<file path="config.mk">
export PLATFORM = asap7
export DESIGN_NAME = adder_arbiter
export DESIGN_NICKNAME = d
export VERILOG_FILES = /design/src/rtl/adder_arb_pkg.sv /design/src/rtl/parallel_adder.sv /design/src/rtl/rr_picker.sv /design/src/rtl/adder_arbiter.sv
export SDC_FILE = /design/constraint.sdc
export NUM_CORES = 1
export LEC_CHECK = 0
export BUFFER_PORTS_ARGS = -buffer_cell BUFx2_ASAP7_75t_R
export CAP_MARGIN = 10
export CORE_MARGIN = 1.5
export CORE_UTILIZATION = 42
export CORNER = TC
export DETAILED_ROUTE_END_ITERATION = 10
export PLACE_DENSITY = 0.76
export SLEW_MARGIN = 20
export SYNTH_ARGS = -nofsm -noshare
export SYNTH_HDL_FRONTEND = slang
export SYNTH_SLANG_ARGS = --single-unit
</file>
<file path="constraint.sdc">
# times in ps, capacitances in fF
create_clock -name clk -period 630 [get_ports clk]
set_input_delay 0 -clock clk [delete_from_list [all_inputs] [get_ports clk]]
set_output_delay 0 -clock clk [all_outputs]
set_load 10 [all_outputs]
</file>
<file path="src/rtl/adder_arb_pkg.sv">
`default_nettype none
// ============================================================================
//  Module   : adder_arb_pkg
//  Brief    : Shared types and helpers for the adder arbiter: FSM state
//             encoding, adder width and the round-robin pointer advance.
//  Revision : 1.0 - initial release
// ============================================================================
package adder_arb_pkg;

    // Arbiter FSM states, explicit 2-bit encoding
    typedef enum logic [1:0] {
        IDLE = 2'd0,
        EXEC = 2'd1,
        RESP = 2'd2
    } arb_state_t;

    // Width of the shared parallel_adder; operand width must match it
    localparam int ADDER_W = 4;

    // Advance the round-robin pointer by one, wrapping n-1 back to 0
    function automatic int unsigned next_rr_ptr(input int unsigned ptr, input int unsigned n);
        if (ptr + 1 >= n) begin
            return 0;
        end
        return ptr + 1;
    endfunction

endpackage
`default_nettype wire

</file>
<file path="src/rtl/parallel_adder.sv">
`default_nettype none
// ============================================================================
//  Module   : parallel_adder
//  Brief    : 4-bit combinational adder, sum modulo 16 with separate carry.
//  Revision : 1.0 - initial release
// ============================================================================
module parallel_adder (
    output logic [3:0] sum,
    output logic       carry_out,
    input  logic [3:0] A,
    input  logic [3:0] B
);

    // Zero-extend both operands so the fifth bit of the result is the carry
    assign {carry_out, sum} = {1'b0, A} + {1'b0, B};

endmodule
`default_nettype wire

</file>
<file path="src/rtl/rr_picker.sv">
`default_nettype none
// ============================================================================
//  Module   : rr_picker
//  Brief    : Combinational request picker. Default build searches upward
//             from the pointer with wrap-around (round-robin). When the
//             macro ADDER_ARB_FIXED_PRIO_EN is defined the lowest requesting
//             index always wins and the pointer is ignored.
//  Revision : 1.0 - initial release
// ============================================================================
module rr_picker #(
    parameter int NUM_REQ = 4,
    parameter int ID_W    = 2
) (
    input  logic [NUM_REQ-1:0] req,
    input  logic [ID_W-1:0]    ptr,
    output logic [NUM_REQ-1:0] grant,
    output logic [ID_W-1:0]    grant_idx,
    output logic               grant_any
);

`ifdef ADDER_ARB_FIXED_PRIO_EN
    // The pointer has no meaning under fixed priority
    logic w_unused_ptr;
    assign w_unused_ptr = ^ptr;

    // Lowest requesting index wins
    always_comb begin
        grant     = '0;
        grant_idx = '0;
        grant_any = 1'b0;
        for (int k = 0; k < NUM_REQ; k++) begin
            if (!grant_any && req[k]) begin
                grant_any = 1'b1;
                grant_idx = ID_W'(k);
                grant[k]  = 1'b1;
            end
        end
    end
`else
    int w_scan;

    // Scan ptr, ptr+1, ... wrapping at NUM_REQ; first requester found wins
    always_comb begin
        grant     = '0;
        grant_idx = '0;
        grant_any = 1'b0;
        w_scan    = 0;
        for (int k = 0; k < NUM_REQ; k++) begin
            w_scan = int'(ptr) + k;
            if (w_scan >= NUM_REQ) begin
                w_scan = w_scan - NUM_REQ;
            end
            if (!grant_any && req[w_scan]) begin
                grant_any     = 1'b1;
                grant_idx     = ID_W'(w_scan);
                grant[w_scan] = 1'b1;
            end
        end
    end
`endif

endmodule
`default_nettype wire

</file>
<file path="src/rtl/adder_arbiter.sv">
`default_nettype none
// ============================================================================
//  Module   : adder_arbiter
//  Brief    : Shares one parallel_adder among NUM_REQ requesters. A request
//             is accepted in IDLE, its operands are registered, the adder
//             result is captured in EXEC and returned tagged with the
//             requester id in RESP until the consumer takes it.
//             Build option: define ADDER_ARB_FIXED_PRIO_EN for fixed
//             priority (lowest index wins, no round-robin pointer).
//  Revision : 1.0 - initial release
// ============================================================================
module adder_arbiter
    import adder_arb_pkg::*;
#(
    parameter  int NUM_REQ = 4,
    parameter  int DATA_W  = ADDER_W,   // must equal ADDER_W
    localparam int ID_W    = $clog2(NUM_REQ)
) (
    input  logic                      clk,
    input  logic                      rst_n,
    input  logic [NUM_REQ-1:0]        req_valid,
    input  logic [NUM_REQ*DATA_W-1:0] req_a,
    input  logic [NUM_REQ*DATA_W-1:0] req_b,
    output logic [NUM_REQ-1:0]        req_ready,
    output logic                      rsp_valid,
    input  logic                      rsp_ready,
    output logic [DATA_W-1:0]         rsp_sum,
    output logic                      rsp_carry,
    output logic [ID_W-1:0]           rsp_id
);

    arb_state_t          r_state;
    arb_state_t          w_next_state;
    logic [ID_W-1:0]     r_op_id;
    logic [DATA_W-1:0]   r_op_a;
    logic [DATA_W-1:0]   r_op_b;
    logic [ID_W-1:0]     w_rr_ptr;
    logic [NUM_REQ-1:0]  w_grant;
    logic [ID_W-1:0]     w_grant_idx;
    logic                w_grant_any;
    logic [DATA_W-1:0]   w_sel_a;
    logic [DATA_W-1:0]   w_sel_b;
    logic [DATA_W-1:0]   w_sum;
    logic                w_carry;

    rr_picker #(
        .NUM_REQ (NUM_REQ),
        .ID_W    (ID_W)
    ) u_picker (
        .req       (req_valid),
        .ptr       (w_rr_ptr),
        .grant     (w_grant),
        .grant_idx (w_grant_idx),
        .grant_any (w_grant_any)
    );

    parallel_adder u_adder (
        .sum       (w_sum),
        .carry_out (w_carry),
        .A         (r_op_a),
        .B         (r_op_b)
    );

    assign w_sel_a = req_a[w_grant_idx*DATA_W +: DATA_W];
    assign w_sel_b = req_b[w_grant_idx*DATA_W +: DATA_W];

`ifdef ADDER_ARB_FIXED_PRIO_EN
    assign w_rr_ptr = '0;
`else
    logic [ID_W-1:0] r_rr_ptr;

    // Next search starts just above the requester whose result was consumed
    always_ff @(posedge clk or negedge rst_n) begin
        if (!rst_n) begin
            r_rr_ptr <= '0;
        end else if (r_state == RESP && rsp_ready) begin
            r_rr_ptr <= ID_W'(next_rr_ptr(32'(r_op_id), NUM_REQ));
        end
    end

    assign w_rr_ptr = r_rr_ptr;
`endif

    // FSM state register
    always_ff @(posedge clk or negedge rst_n) begin
        if (!rst_n) begin
            r_state <= IDLE;
        end else begin
            r_state <= w_next_state;
        end
    end

    // Next state and accept strobe; ready is held low while reset is asserted
    // so no handshake can complete during reset
    always_comb begin
        w_next_state = r_state;
        req_ready    = '0;
        case (r_state)
            IDLE: begin
                if (w_grant_any && rst_n) begin
                    req_ready    = w_grant;
                    w_next_state = EXEC;
                end
            end
            EXEC: w_next_state = RESP;
            RESP: begin
                if (rsp_ready) begin
                    w_next_state = IDLE;
                end
            end
            default: w_next_state = IDLE;
        endcase
    end

    // Operand capture on accept, result capture in EXEC, release in RESP
    always_ff @(posedge clk or negedge rst_n) begin
        if (!rst_n) begin
            r_op_a    <= '0;
            r_op_b    <= '0;
            r_op_id   <= '0;
            rsp_valid <= 1'b0;
            rsp_sum   <= '0;
            rsp_carry <= 1'b0;
            rsp_id    <= '0;
        end else begin
            case (r_state)
                IDLE: begin
                    if (w_grant_any) begin
                        r_op_a  <= w_sel_a;
                        r_op_b  <= w_sel_b;
                        r_op_id <= w_grant_idx;
                    end
                end
                EXEC: begin
                    rsp_sum   <= w_sum;
                    rsp_carry <= w_carry;
                    rsp_id    <= r_op_id;
                    rsp_valid <= 1'b1;
                end
                RESP: begin
                    if (rsp_ready) begin
                        rsp_valid <= 1'b0;
                    end
                end
                default: ;
            endcase
        end
    end

endmodule
`default_nettype wire

</file>
## Word-level counts from Yosys, hierarchy flattened

Cells that the tools add are included.

- Add/sub/neg operators: 9
- $lt $le $gt $ge: 13
- Eq/ne operators: 4
- Shift operators: 2
- Multiplexer cells: 46
- Bitwise operators: 3
- Reduce and logical (&&, ||, !) cells: 17

Operators by type and width:

| kind | number |
|---|---|
| 32-bit by 1-bit >= comparator with 1-bit output (second input constant) | 4 |
| 32-bit by 4-bit less-than comparator with 1-bit output (second input constant) | 4 |
| 32-bit two-way mux | 4 |
| 32-bit by 4-bit >= comparator with 1-bit output (second input constant) | 3 |
| 32-bit by 4-bit subtractor with 32-bit output (second input constant) | 3 |
| 16-bit by 5-bit indexed part select with 4-bit output | 2 |
| 4-bit two-way mux | 6 |
| 1-bit two-way mux | 19 |
| 2-bit two-way mux | 7 |
| 4-bit OR | 3 |
| 1-bit logical AND | 9 |
| 1-bit binary-select mux with 2-bit select | 4 |
| 1-bit demux with 2-bit select | 4 |
| 2-bit by 1-bit adder with 3-bit output (second input constant) | 2 |
| 2-bit by 2-bit adder with 3-bit output (second input constant) | 2 |
| 2-bit one-hot mux with 3 select lines | 1 |
| 2-bit AND reduction | 3 |
| 4-bit by 4-bit adder with 5-bit output | 1 |
| 2-bit inequality test (second input constant) | 2 |
| 2-bit by 3-bit subtractor with 4-bit output (second input constant) | 1 |
| 2-bit by 3-bit >= comparator with 1-bit output (second input constant) | 1 |
| 3-bit >= comparator (second input constant) | 1 |
| 1-bit zero test | 3 |
| 2-bit by 1-bit == test with 1-bit output (second input constant) | 1 |
| other kinds (4) | 4 |

- Bits in registers: 22
- Bits of input ports: 39
- Output and inout port bits: 12
- Word-level logic and storage cells: 103

## Longest topological paths before layout

Gate-level depths: netlist (run 1).

- Depth after elaboration: 18
- Depth in mapped cells: 8
- Mapped depth without buffers: 8

## By module

Synthesis (run 1) repeated with hierarchy kept, for this count alone.

- Cell total of the unflattened synthesis: 183
- Area total of the unflattened synthesis: 24.626 um^2

Modules (own cells, without submodules):

| module | times used | cells each | area each (um^2) | seq. area each (um^2) |
|---|---|---|---|---|
| adder_arbiter | 1 | 138 | 19.246 | 8.340 |
| rr_picker | 1 | 29 | 3.237 | 0.000 |
| parallel_adder | 1 | 16 | 2.143 | 0.000 |

## Least setup slack after synthesis (run 1)

No wires, ideal clock.

- Path kind: reg-to-reg
- Start: register r_rr_ptr[1]
- End: register r_op_a[3]
- Setup time: 8.6 ps
- Data arrival time: 264.5 ps
- Required time: 621.4 ps
- Slack: 356.8 ps
- Stages on the path, launching flop included: 9
- Buffers on the path: 2
- Period minus slack after synthesis: 273.2 ps
- Cell sequence: DFFASRHQNx1 BUFx6f AND2x4 AO21x1 AO221x2 BUFx6f AND2x4 OA21x2 AO221x1

- Cells in the longest elaborated chain, start to end: 16
- Elaborated cells on any way between the ends: 43
- Those cells by class: add/sub (7); order compare (4); shift (1); mux (24); reduce/logical (7)

RTL lines:

| item | line | text |
|---|---|---|
| start: declaration | adder_arbiter.sv:70 | `logic [ID_W-1:0] r_rr_ptr;` |
| start signal: assignment | adder_arbiter.sv:77 | `r_rr_ptr <= ID_W'(next_rr_ptr(32'(r_op_id), NUM_REQ));` |
| parallel branches: the longest is 16 deep, another holds 32-bit by 4-bit subtractor with 32-bit output | - |  |
| end signal: assignment | adder_arbiter.sv:129 | `r_op_a <= w_sel_a;` |
| end: declaration | adder_arbiter.sv:35 | `logic [DATA_W-1:0] r_op_a;` |

Several ways; the timed one is not identified. The select of a mux whose other input is x is not followed.
A chain may end at the register's enable or synchronous reset.

## Final worst setup path (run 1)

- Start: register r_rr_ptr[1]
- End: register r_op_b[3]

- Cells in the longest elaborated chain, start to end: 16
- Elaborated cells on any way between the ends: 43
- Those cells by class: add/sub (7); order compare (4); shift (1); mux (24); reduce/logical (7)

RTL lines:

| item | line | text |
|---|---|---|
| parallel branches: the longest is 16 deep, another holds 32-bit by 4-bit subtractor with 32-bit output | - |  |
| end signal: assignment | adder_arbiter.sv:130 | `r_op_b <= w_sel_b;` |
| end: declaration | adder_arbiter.sv:36 | `logic [DATA_W-1:0] r_op_b;` |

Several ways; the timed one is not identified. The select of a mux whose other input is x is not followed.

==> flow_metrics.tcl, run 1 <==
set metrics [dict create \
    finalCritPeriodShare_pct 54.49 \
    routed_wl_um 446 \
    syn_inst 167 \
    fin_util_pct 57.55 \
    drt_iter0_drc 51 \
    ys_seq_area_share_pct 37.51 \
    grt_overflow_total 0 \
    viasPerCell 5.664 \
    cts_buffer_depth 2 \
    rr_startpoint "r_rr_ptr[1]" \
    crit_arrival_ps 388 \
    ys_seq_elements 22 \
    io_pins 51 \
    remaining_drc_errors 0 \
    hold_viol 0 \
    ir_worst_vdd_v 0.002254 \
    finClkSkew_ps 4.904 \
    hold_start "req_a[13]" \
    synth.distinct_cells 29 \
    grtUsageTotal_pct 5.205 \
    r2r-end "r_op_b[3]" \
    initial_utilization_pct 43.77 \
    final.setup.worst_slack_ps 286.7 \
    crit_required_ps 674 \
    synth_comb_area_leader "compound AO/OA/AOI/OAI gates" \
    cts_buffers 3 \
    dp_cells 283 \
    synth_simple_gate_area_share_pct 21.05 \
    setup_viol 0 \
    place_ws_ps 294.7 \
    grt_start_max_net_pins 23 \
    netlist_area_um2 22.24 \
    drt-pass1-iter-count 2 \
    synth_xor_area_share_pct 1.443 \
    min_path_type "in -> reg" \
    total_power_uw 291.9 \
    fin_crit_ps 343.3 \
    stdcell_count 304 \
    rrSetupSlack_ps 287 \
    diodes 0 \
    dieWidth_um 10.28 \
    min_to "r_op_a[1]" \
    multi_input_area_um2 12.03 \
    drive_gt1_share_pct 45.63 \
    fmax_mhz 2913 \
    vias 1722 \
    cp-start-kind "flip-flop" \
    tightestPinTransition_ps 146.6 \
    clock_sinks 22 \
    rows 26 \
    outcome "finished clean" \
    drv_cap 0 \
    htreeDepth 1 \
    fillers 306 \
    synth-compound-area-share_pct 28.85 \
    final_cell_mix "70 x BUFx2, 24 x INVx1, 24 x AND2x2" \
    min_path_cells 4 \
    grt_pass1_vias 1634 \
    mostFrequentLayoutCell "BUFx2" \
    synthAdderAreaFrac_pct 2.754 \
    antenna_left 0 \
    hpwlAfterDp_um 354.4 \
    slew_violations 0 \
    grt_setup_unrepaired "false" \
    die_area_um2 105.6 \
    grt_pass1_wl_um 751 \
    cp_slowest_cell "DFFASRHQNx1" \
    clock_latency_ps 48 \
    crit_type "reg -> reg" \
    p_per_area_mw_per_mm2 9986 \
    area_delta_synth_final_pct 31.47 \
    r2r_cells 6 \
    tns_ps 0 \
    leakage_uw 0.01961 \
    path_cells "INVx2 -> AO21x1 -> AOI221x1 -> AND2x2 -> OA21x2 -> AO221x1" \
    cp_max_fo 15 \
    clk_pin_slew_ps 38 \
    place.gp.congestion 0.4917 \
    synth.avg_cell_area_um2 0.1331 \
    cts_root_buf "BUFx2" \
    seq_area_um2 8.340 \
    die_y_um 10.28 \
    nNetsFinal 295 \
    tritoncts "done" \
    cp_slowest_stage_delay_ps 101 \
    yosys_warnings 1 \
    port_buffers 50 \
    wl_per_cell_um 1.467 \
    crit_path_end_kind "flip-flop" \
    coreArea_um2 50.80 \
    slew-limit-headroom_pct 54.17 \
    postCtsResizedCells 0 \
]
==> state kept, by name, indices dropped and copies added, names as in the netlist <==
register,cells
rsp_carry,1
rsp_valid,1
r_rr_ptr,2
rsp_id,2
r_state,2
r_op_b,4
rsp_sum,4
r_op_id,2
r_op_a,4
==> layer usage <==
layer | up-vias | track usage (%) | routed length (um)
M1 | 708 | - | -
M2 | 882 | 11.61 | 174
M3 | 110 | 8.797 | 181
M4 | 22 | 2.679 | 61
M5 | 0 | 2.654 | 29
M6 | 0 | 0 | 0
M7 | - | 0 | 0
==> repair_timing <==
| action | in CTS | in global routing |
|---|---|---|
| hold buffers | 17 | 0 |
| endpoints found under the hold margin | 34 | 0 |
| setup buffers | 0 | 0 |
==> layout make-up <==
type / count / area share [%]
clock buffers: 4 / 1.347
multi-input cells: 112 / 41.15
well taps: 52 / 5.187
repair buffers: 67 / 16.71
tie cells: 22 / 3.292
inverters: 25 / 3.791
flip-flops and latches: 22 / 28.53
==> worst max-delay path: cells and delay by family, from the launching register on <==
family	cells	cell delay, ps
and+or+nand+nor	1	49
DFF	1	101
buffers and inverters	1	35
AOI/OAI and AO/OA	4	151
==> cell usage after synthesis <==
| cell type | n | area (um2) |
|---|---|---|
| AND2x2 | 24 | 2.100 |
| INVx1 | 24 | 1.050 |
| DFFASRHQNx1 | 22 | 8.340 |
| AO21x1 | 15 | 1.312 |
| AND3x1 | 11 | 0.9623 |
| AOI21x1 | 11 | 1.283 |
| OA21x2 | 11 | 1.123 |
| AO221x1 | 7 | 1.021 |
| NAND2x1 | 6 | 0.5249 |
| OAI21x1 | 4 | 0.4666 |
| AND2x4 | 3 | 0.4374 |
| BUFx2 | 3 | 0.2187 |
| FAx1 | 3 | 0.6124 |
| NOR2x1 | 3 | 0.2624 |
| AND4x1 | 2 | 0.2041 |
| AO22x1 | 2 | 0.2624 |
| AOI221x1 | 2 | 0.4082 |
| BUFx6f | 2 | 0.2916 |
| OA211x2 | 2 | 0.2333 |
| AO221x2 | 1 | 0.1604 |
| BUFx3 | 1 | 0.08748 |
| BUFx4f | 1 | 0.1166 |
| INVx2 | 1 | 0.05832 |
| OAI22x1 | 1 | 0.1458 |
| OR3x1 | 1 | 0.08748 |
| OR4x1 | 1 | 0.1021 |
| TIEHIx1 | 1 | 0.04374 |
| XNOR2x2 | 1 | 0.1604 |
| XOR2x2 | 1 | 0.1604 |
==> kinds of logic (layout without fill, tap and decap cells) <==
| kind of cell | Yosys count | after routing |
|---|---|---|
| AOI/OAI and AO/OA | 56 | 56 |
| xor gates and xnor gates | 2 | 2 |
| adders and majority gates | 3 | 3 |
| buffers and inverters | 32 | 96 |
| DFF | 22 | 22 |
| other | 1 | 22 |
| and+or+nand+nor | 51 | 51 |
==> where the power goes <==
| group | total, uW | internal, uW | switching, uW | leakage [uW] |
|---|---|---|---|---|
| sequential | 91.9 | 71.1 | 20.8 | 0.00393 |
| combinational | 177 | 77.4 | 99.8 | 0.0152 |
| clock | 22.8 | 10.2 | 12.5 | 0.000443 |
==> per-stage QoR <==
| stage | hold WS [ps] | instance area (um2) |
|---|---|---|
| finish | 4.919 | 29.23 |
| global route | 2.954 | 29.23 |
| CTS | 3.853 | 29.23 |
| detailed placement | 18.41 | 27.60 |
| global placement | 18.46 | 27.60 |
| floorplan | -21.16 | 23.15 |
==> how the worst max path moves through the flow <==
stage,startpoint,end
after floorplan,r_rr_ptr[1],r_op_a[3]
after global placement,r_rr_ptr[1],r_op_b[3]
after detailed placement,r_rr_ptr[1],r_op_b[3]
after CTS,r_rr_ptr[1],r_op_b[3]
after global routing,r_rr_ptr[1],r_op_b[3]
final,r_rr_ptr[1],r_op_b[3]
No activity file was read; power rests on OpenSTA's default activity.
==> inputs of run 2 (changes only) <==
- clock period: 630 -> 360 ps (I/O delays scaled with it)
==> flow_metrics.tcl, run 2 (same netlist as run 1, synthesis figures left out) <==
set metrics [dict create \
    outcome "finished clean" \
    viasPerCell 5.839 \
    m2_usage_pct 11.91 \
    final_cell_mix "70 x BUFx2, 24 x INVx1, 24 x AND2x2" \
    grtUsageTotal_pct 5.362 \
    crit_arrival_ps 363 \
    grt_busiest_layer "M2" \
    crit_path_end_kind "flip-flop" \
    routed_wl_um 458 \
    antenna_left 0 \
    grt_setup_unrepaired "false" \
    drv_cap 0 \
    reg_top3 "r_op_a (4), r_op_b (4), rsp_sum (4)" \
    io_pins 51 \
    leakage_uw 0.01960 \
    tritoncts "done" \
    diodes 0 \
    tightestPinTransition_ps 99.52 \
    ir_worst_vdd_v 0.003456 \
    finalCritPeriodShare_pct 88.68 \
    place.gp.congestion 0.4881 \
    drive_gt1_share_pct 45.85 \
    coreArea_um2 50.80 \
    drt_iter0_drc 47 \
    hold_ws_ps 3.775 \
    die_area_um2 105.6 \
    nNetsFinal 297 \
    min_path_cells 4 \
    wl_per_cell_um 1.502 \
    grt_start_max_net_pins 23 \
    area_delta_synth_final_pct 31.47 \
    crit_end "r_op_b[2]" \
    path_cells "INVx2 -> AO21x1 -> AO221x2 -> AND2x2 -> OA21x2 -> AO221x1" \
    cp_slowest_stage_delay_ps 102 \
    ctsHoldBuffers 16 \
    r2r-end "r_op_b[2]" \
    port_buffers 50 \
    hold_start "req_a[12]" \
    initial_utilization_pct 43.77 \
    htreeDepth 1 \
    cts_root_buf "BUFx2" \
    finClkSkew_ps 5.367 \
    startpoint "r_rr_ptr[1]" \
    fillers 314 \
    setup_viol 0 \
    grt_util_m4_pct 2.716 \
    slew_violations 0 \
    remaining_drc_errors 0 \
    rows 26 \
    postCtsResizedCells 0 \
    cts_buffers 3 \
    rrSetupSlack_ps 41 \
    drt-pass1-iter-count 4 \
    post-cts-setup-buffers 0 \
    clock_sinks 22 \
    vias 1781 \
    stdcell_area_um2 29.23 \
    fin_util_pct 57.55 \
    tns_ps 0 \
    seq_area_um2 8.340 \
    grt_pass1_wl_um 764 \
    grt_overflow_total 0 \
    crit_required_ps 403 \
    cp-start-kind "flip-flop" \
    min_path_type "in -> reg" \
    r2r_cells 6 \
    mostFrequentLayoutCell "BUFx2" \
    hold_viol 0 \
    grt_pass1_vias 1689 \
    cts_buffer_depth 2 \
    hpwlAfterDp_um 361.5 \
    crit_type "reg -> reg" \
    fin_crit_ps 319.2 \
    m3_usage_pct 8.969 \
    cp_slowest_cell "DFFASRHQNx1" \
    multi_input_area_um2 12.03 \
    die_y_um 10.28 \
    dieWidth_um 10.28 \
    p_per_area_mw_per_mm2 17180 \
    clk_pin_slew_ps 38 \
    clock_latency_ps 48 \
    cp_max_fo 15 \
    rr_startpoint "r_rr_ptr[1]" \
    placed_cell_area_um2 27.77 \
    slew-limit-headroom_pct 68.90 \
    fmax_mhz 3132 \
]
run 2: worst max-delay path, delay by kind of cell (launching register included):
family / cells / cell delay (ps)
buf+inv: 1 / 32
simple gates: 1 / 32
flops: 1 / 102
compound gates: 4 / 145
run 2: report_power, final:
| group | leakage [uW] | switching [uW] | internal, uW | total [uW] |
|---|---|---|---|---|
| clock network | 0.000205 | 21.2 | 8.75 | 29.9 |
| registers | 0.00393 | 32.1 | 124 | 157 |
| logic | 0.0155 | 179 | 137 | 316 |
| total | 0.0196 | 233 | 270 | 502 |
run 2: per-layer routing:
metal | routed length [um] | vias up
M1 | - | 712
M2 | 173 | 935
M3 | 190 | 110
M4 | 63 | 24
M5 | 31 | 0
M6 | 0 | 0
M7 | 0 | -
run 2: final cells by class:
class                      count  share of cell area, %
multi-input combinational    112                  41.15
sequential                    22                  28.53
timing repair buffer          69                  17.31
tap                           52                  5.187
inverter                      25                  3.791
tie                           22                  3.292
clock buffer                   3                 0.7481
run 2: worst min-delay path by stage:
stage	end	slack, ps
after detailed placement	rsp_carry	19
after global placement	rsp_carry	19
final	r_op_a[0]	4
after CTS	r_op_b[0]	0.3
after floorplan	r_op_a[0]	-21
after global routing	r_op_b[0]	0.9
run 2: per-stage QoR:
step,worst slack [ps],std cells,power (uW)
2_1_floorplan,86.84,188,433.1
3_3_place_gp,57.24,285,469.3
3_5_place_dp,51.14,285,472.5
4_1_cts,46.44,304,504.9
5_1_grt,35.05,305,524.2
6_report,40.75,305,502.3
==> inputs of run 3 (changes only) <==
- GPL_TIMING_DRIVEN: not set -> 0
==> flow_metrics.tcl, run 3 (same netlist as run 1, synthesis figures left out) <==
set metrics [dict create \
    hold_viol 0 \
    vias 1774 \
    dp_cells 289 \
    cts_buffer_depth 2 \
    crit_path_end_kind "flip-flop" \
    viasPerCell 5.686 \
    dieWidth_um 10.28 \
    slew_violations 0 \
    grt_overflow_total 0 \
    fmax_mhz 3368 \
    outcome "finished clean" \
    cp_max_fo 10 \
    crit_type "reg -> reg" \
    hpwlAfterDp_um 363.8 \
    r2r_cells 8 \
    final_cell_mix "74 x BUFx2, 24 x INVx1, 24 x AND2x2" \
    stdcell_count 312 \
    initial_utilization_pct 43.77 \
    rrSetupSlack_ps 63 \
    setup_viol 0 \
    drive_gt1_share_pct 47.31 \
    ir_worst_vdd_v 0.003170 \
    wl_per_cell_um 1.468 \
    r2r-end "r_op_b[1]" \
    fillers 324 \
    io_pins 51 \
    rows 26 \
    grt_start_max_net_pins 23 \
    place_ws_ps 67.29 \
    remaining_drc_errors 0 \
    clock_latency_ps 47 \
    grt_util_m4_pct 2.567 \
    grtUsageTotal_pct 5.260 \
    cp-start-kind "flip-flop" \
    leakage_uw 0.02041 \
    antenna_left 0 \
    finClkSkew_ps 3.130 \
    grt_busiest_layer "M2" \
    htreeDepth 1 \
    drt_iter0_drc 57 \
    clk_pin_slew_ps 39 \
    cts_buffers 3 \
    drv_cap 0 \
    die_y_um 10.28 \
    min_path_type "in -> reg" \
    drt-pass1-iter-count 4 \
    reg_top3 "r_op_a (4), r_op_b (4), rsp_sum (4)" \
    p_per_area_mw_per_mm2 17280 \
    final.setup.worst_slack_ps 63.10 \
    m3_usage_pct 9.426 \
    fin_util_pct 58.90 \
    tns_ps 0 \
    hold_start "req_b[14]" \
    area_delta_synth_final_pct 34.55 \
    fin_crit_ps 296.9 \
    grt_pass1_vias 1746 \
    nNetsFinal 303 \
    routed_wl_um 458 \
    grt_setup_unrepaired "false" \
    tightestPinTransition_ps 97.87 \
    diodes 0 \
    die_area_um2 105.6 \
    cts_root_buf "BUFx2" \
    slew-limit-headroom_pct 69.42 \
    crit_required_ps 392 \
    place.gp.congestion 0.5091 \
    grt_pass1_wl_um 755 \
    clock_sinks 22 \
    m2_usage_pct 11.07 \
    rr_startpoint "r_rr_ptr[1]" \
    mostFrequentLayoutCell "BUFx2" \
    postCtsResizedCells 0 \
    min_to "r_op_b[2]" \
    crit_arrival_ps 329 \
    hold_ws_ps 2.406 \
    min_path_cells 4 \
    tritoncts "done" \
    finalCritPeriodShare_pct 82.47 \
    port_buffers 49 \
    coreArea_um2 50.80 \
]
==> run 3: changes by cell type in the layout (fill, tap and decap cells not counted), sizes merged <==
| cell | previous run | this run |
|---|---|---|
| INV | 25 | 26 |
| BUF | 72 | 78 |
==> run 3: metal layers <==
metal / part of all wire, % / wire (um)
M5: 6.8 / 31
M7: 0 / 0
M6: 0 / 0
M3: 43 / 199
M4: 13 / 59
M2: 37 / 168
==> run 3: worst max-delay path by stage <==
stage / startpoint / end / slack (ps) / cells past startpoint
2_1_floorplan: r_rr_ptr[1] / r_op_a[3] / 87 / 8
3_3_place_gp: r_rr_ptr[1] / r_op_b[3] / 69 / 8
3_5_place_dp: r_rr_ptr[1] / r_op_a[2] / 67 / 8
4_1_cts: r_rr_ptr[1] / r_op_b[3] / 63 / 8
5_1_grt: r_rr_ptr[1] / r_op_b[3] / 53 / 8
6_report: r_rr_ptr[1] / r_op_b[1] / 63 / 8
==> run 3: final cells by class <==
type | count | area (um2) | share of cell area (%)
multi-input combinational | 112 | 12.03 | 40.20
sequential | 22 | 8.340 | 27.88
timing repair buffer | 68 | 4.957 | 16.57
tap | 52 | 1.516 | 5.068
inverter | 25 | 1.108 | 3.704
tie | 22 | 0.9623 | 3.216
buffer | 7 | 0.7144 | 2.388
clock buffer | 3 | 0.2187 | 0.7310
clock inverter | 1 | 0.07290 | 0.2437
==> run 3: worst max-delay path: stages, from the launching register on <==
cell and delay (ps):
DFFASRHQNx1 69, BUFx6f 28, AND2x4 22, AO21x1 25, AOI221x1 35, BUFx3 37, AND2x2 24, AO21x1 15
AO221x1 24
==> run 3: repair_timing <==
item | in CTS | in global routing
endpoints found under the setup margin | 0 | 0
setup buffers | 0 | 0
hold buffers | 17 | 2
hold endpoints to repair | 34 | 2
==> run 3: report_power, final <==
part	leakage [uW]	internal [uW]	switching [uW]
clock network	0.000281	9.84	22.4
registers	0.00393	124	23.1
logic	0.0162	146	191
total	0.0204	280	237
==> run 3: through the flow <==
step                      power [uW]  area (um2)
after detailed placement       482.0       28.24
after CTS                      520.1       29.77
final                          517.1       29.92
after global routing           538.5       29.92
after global placement         479.1       28.24
after floorplan                433.1       23.15
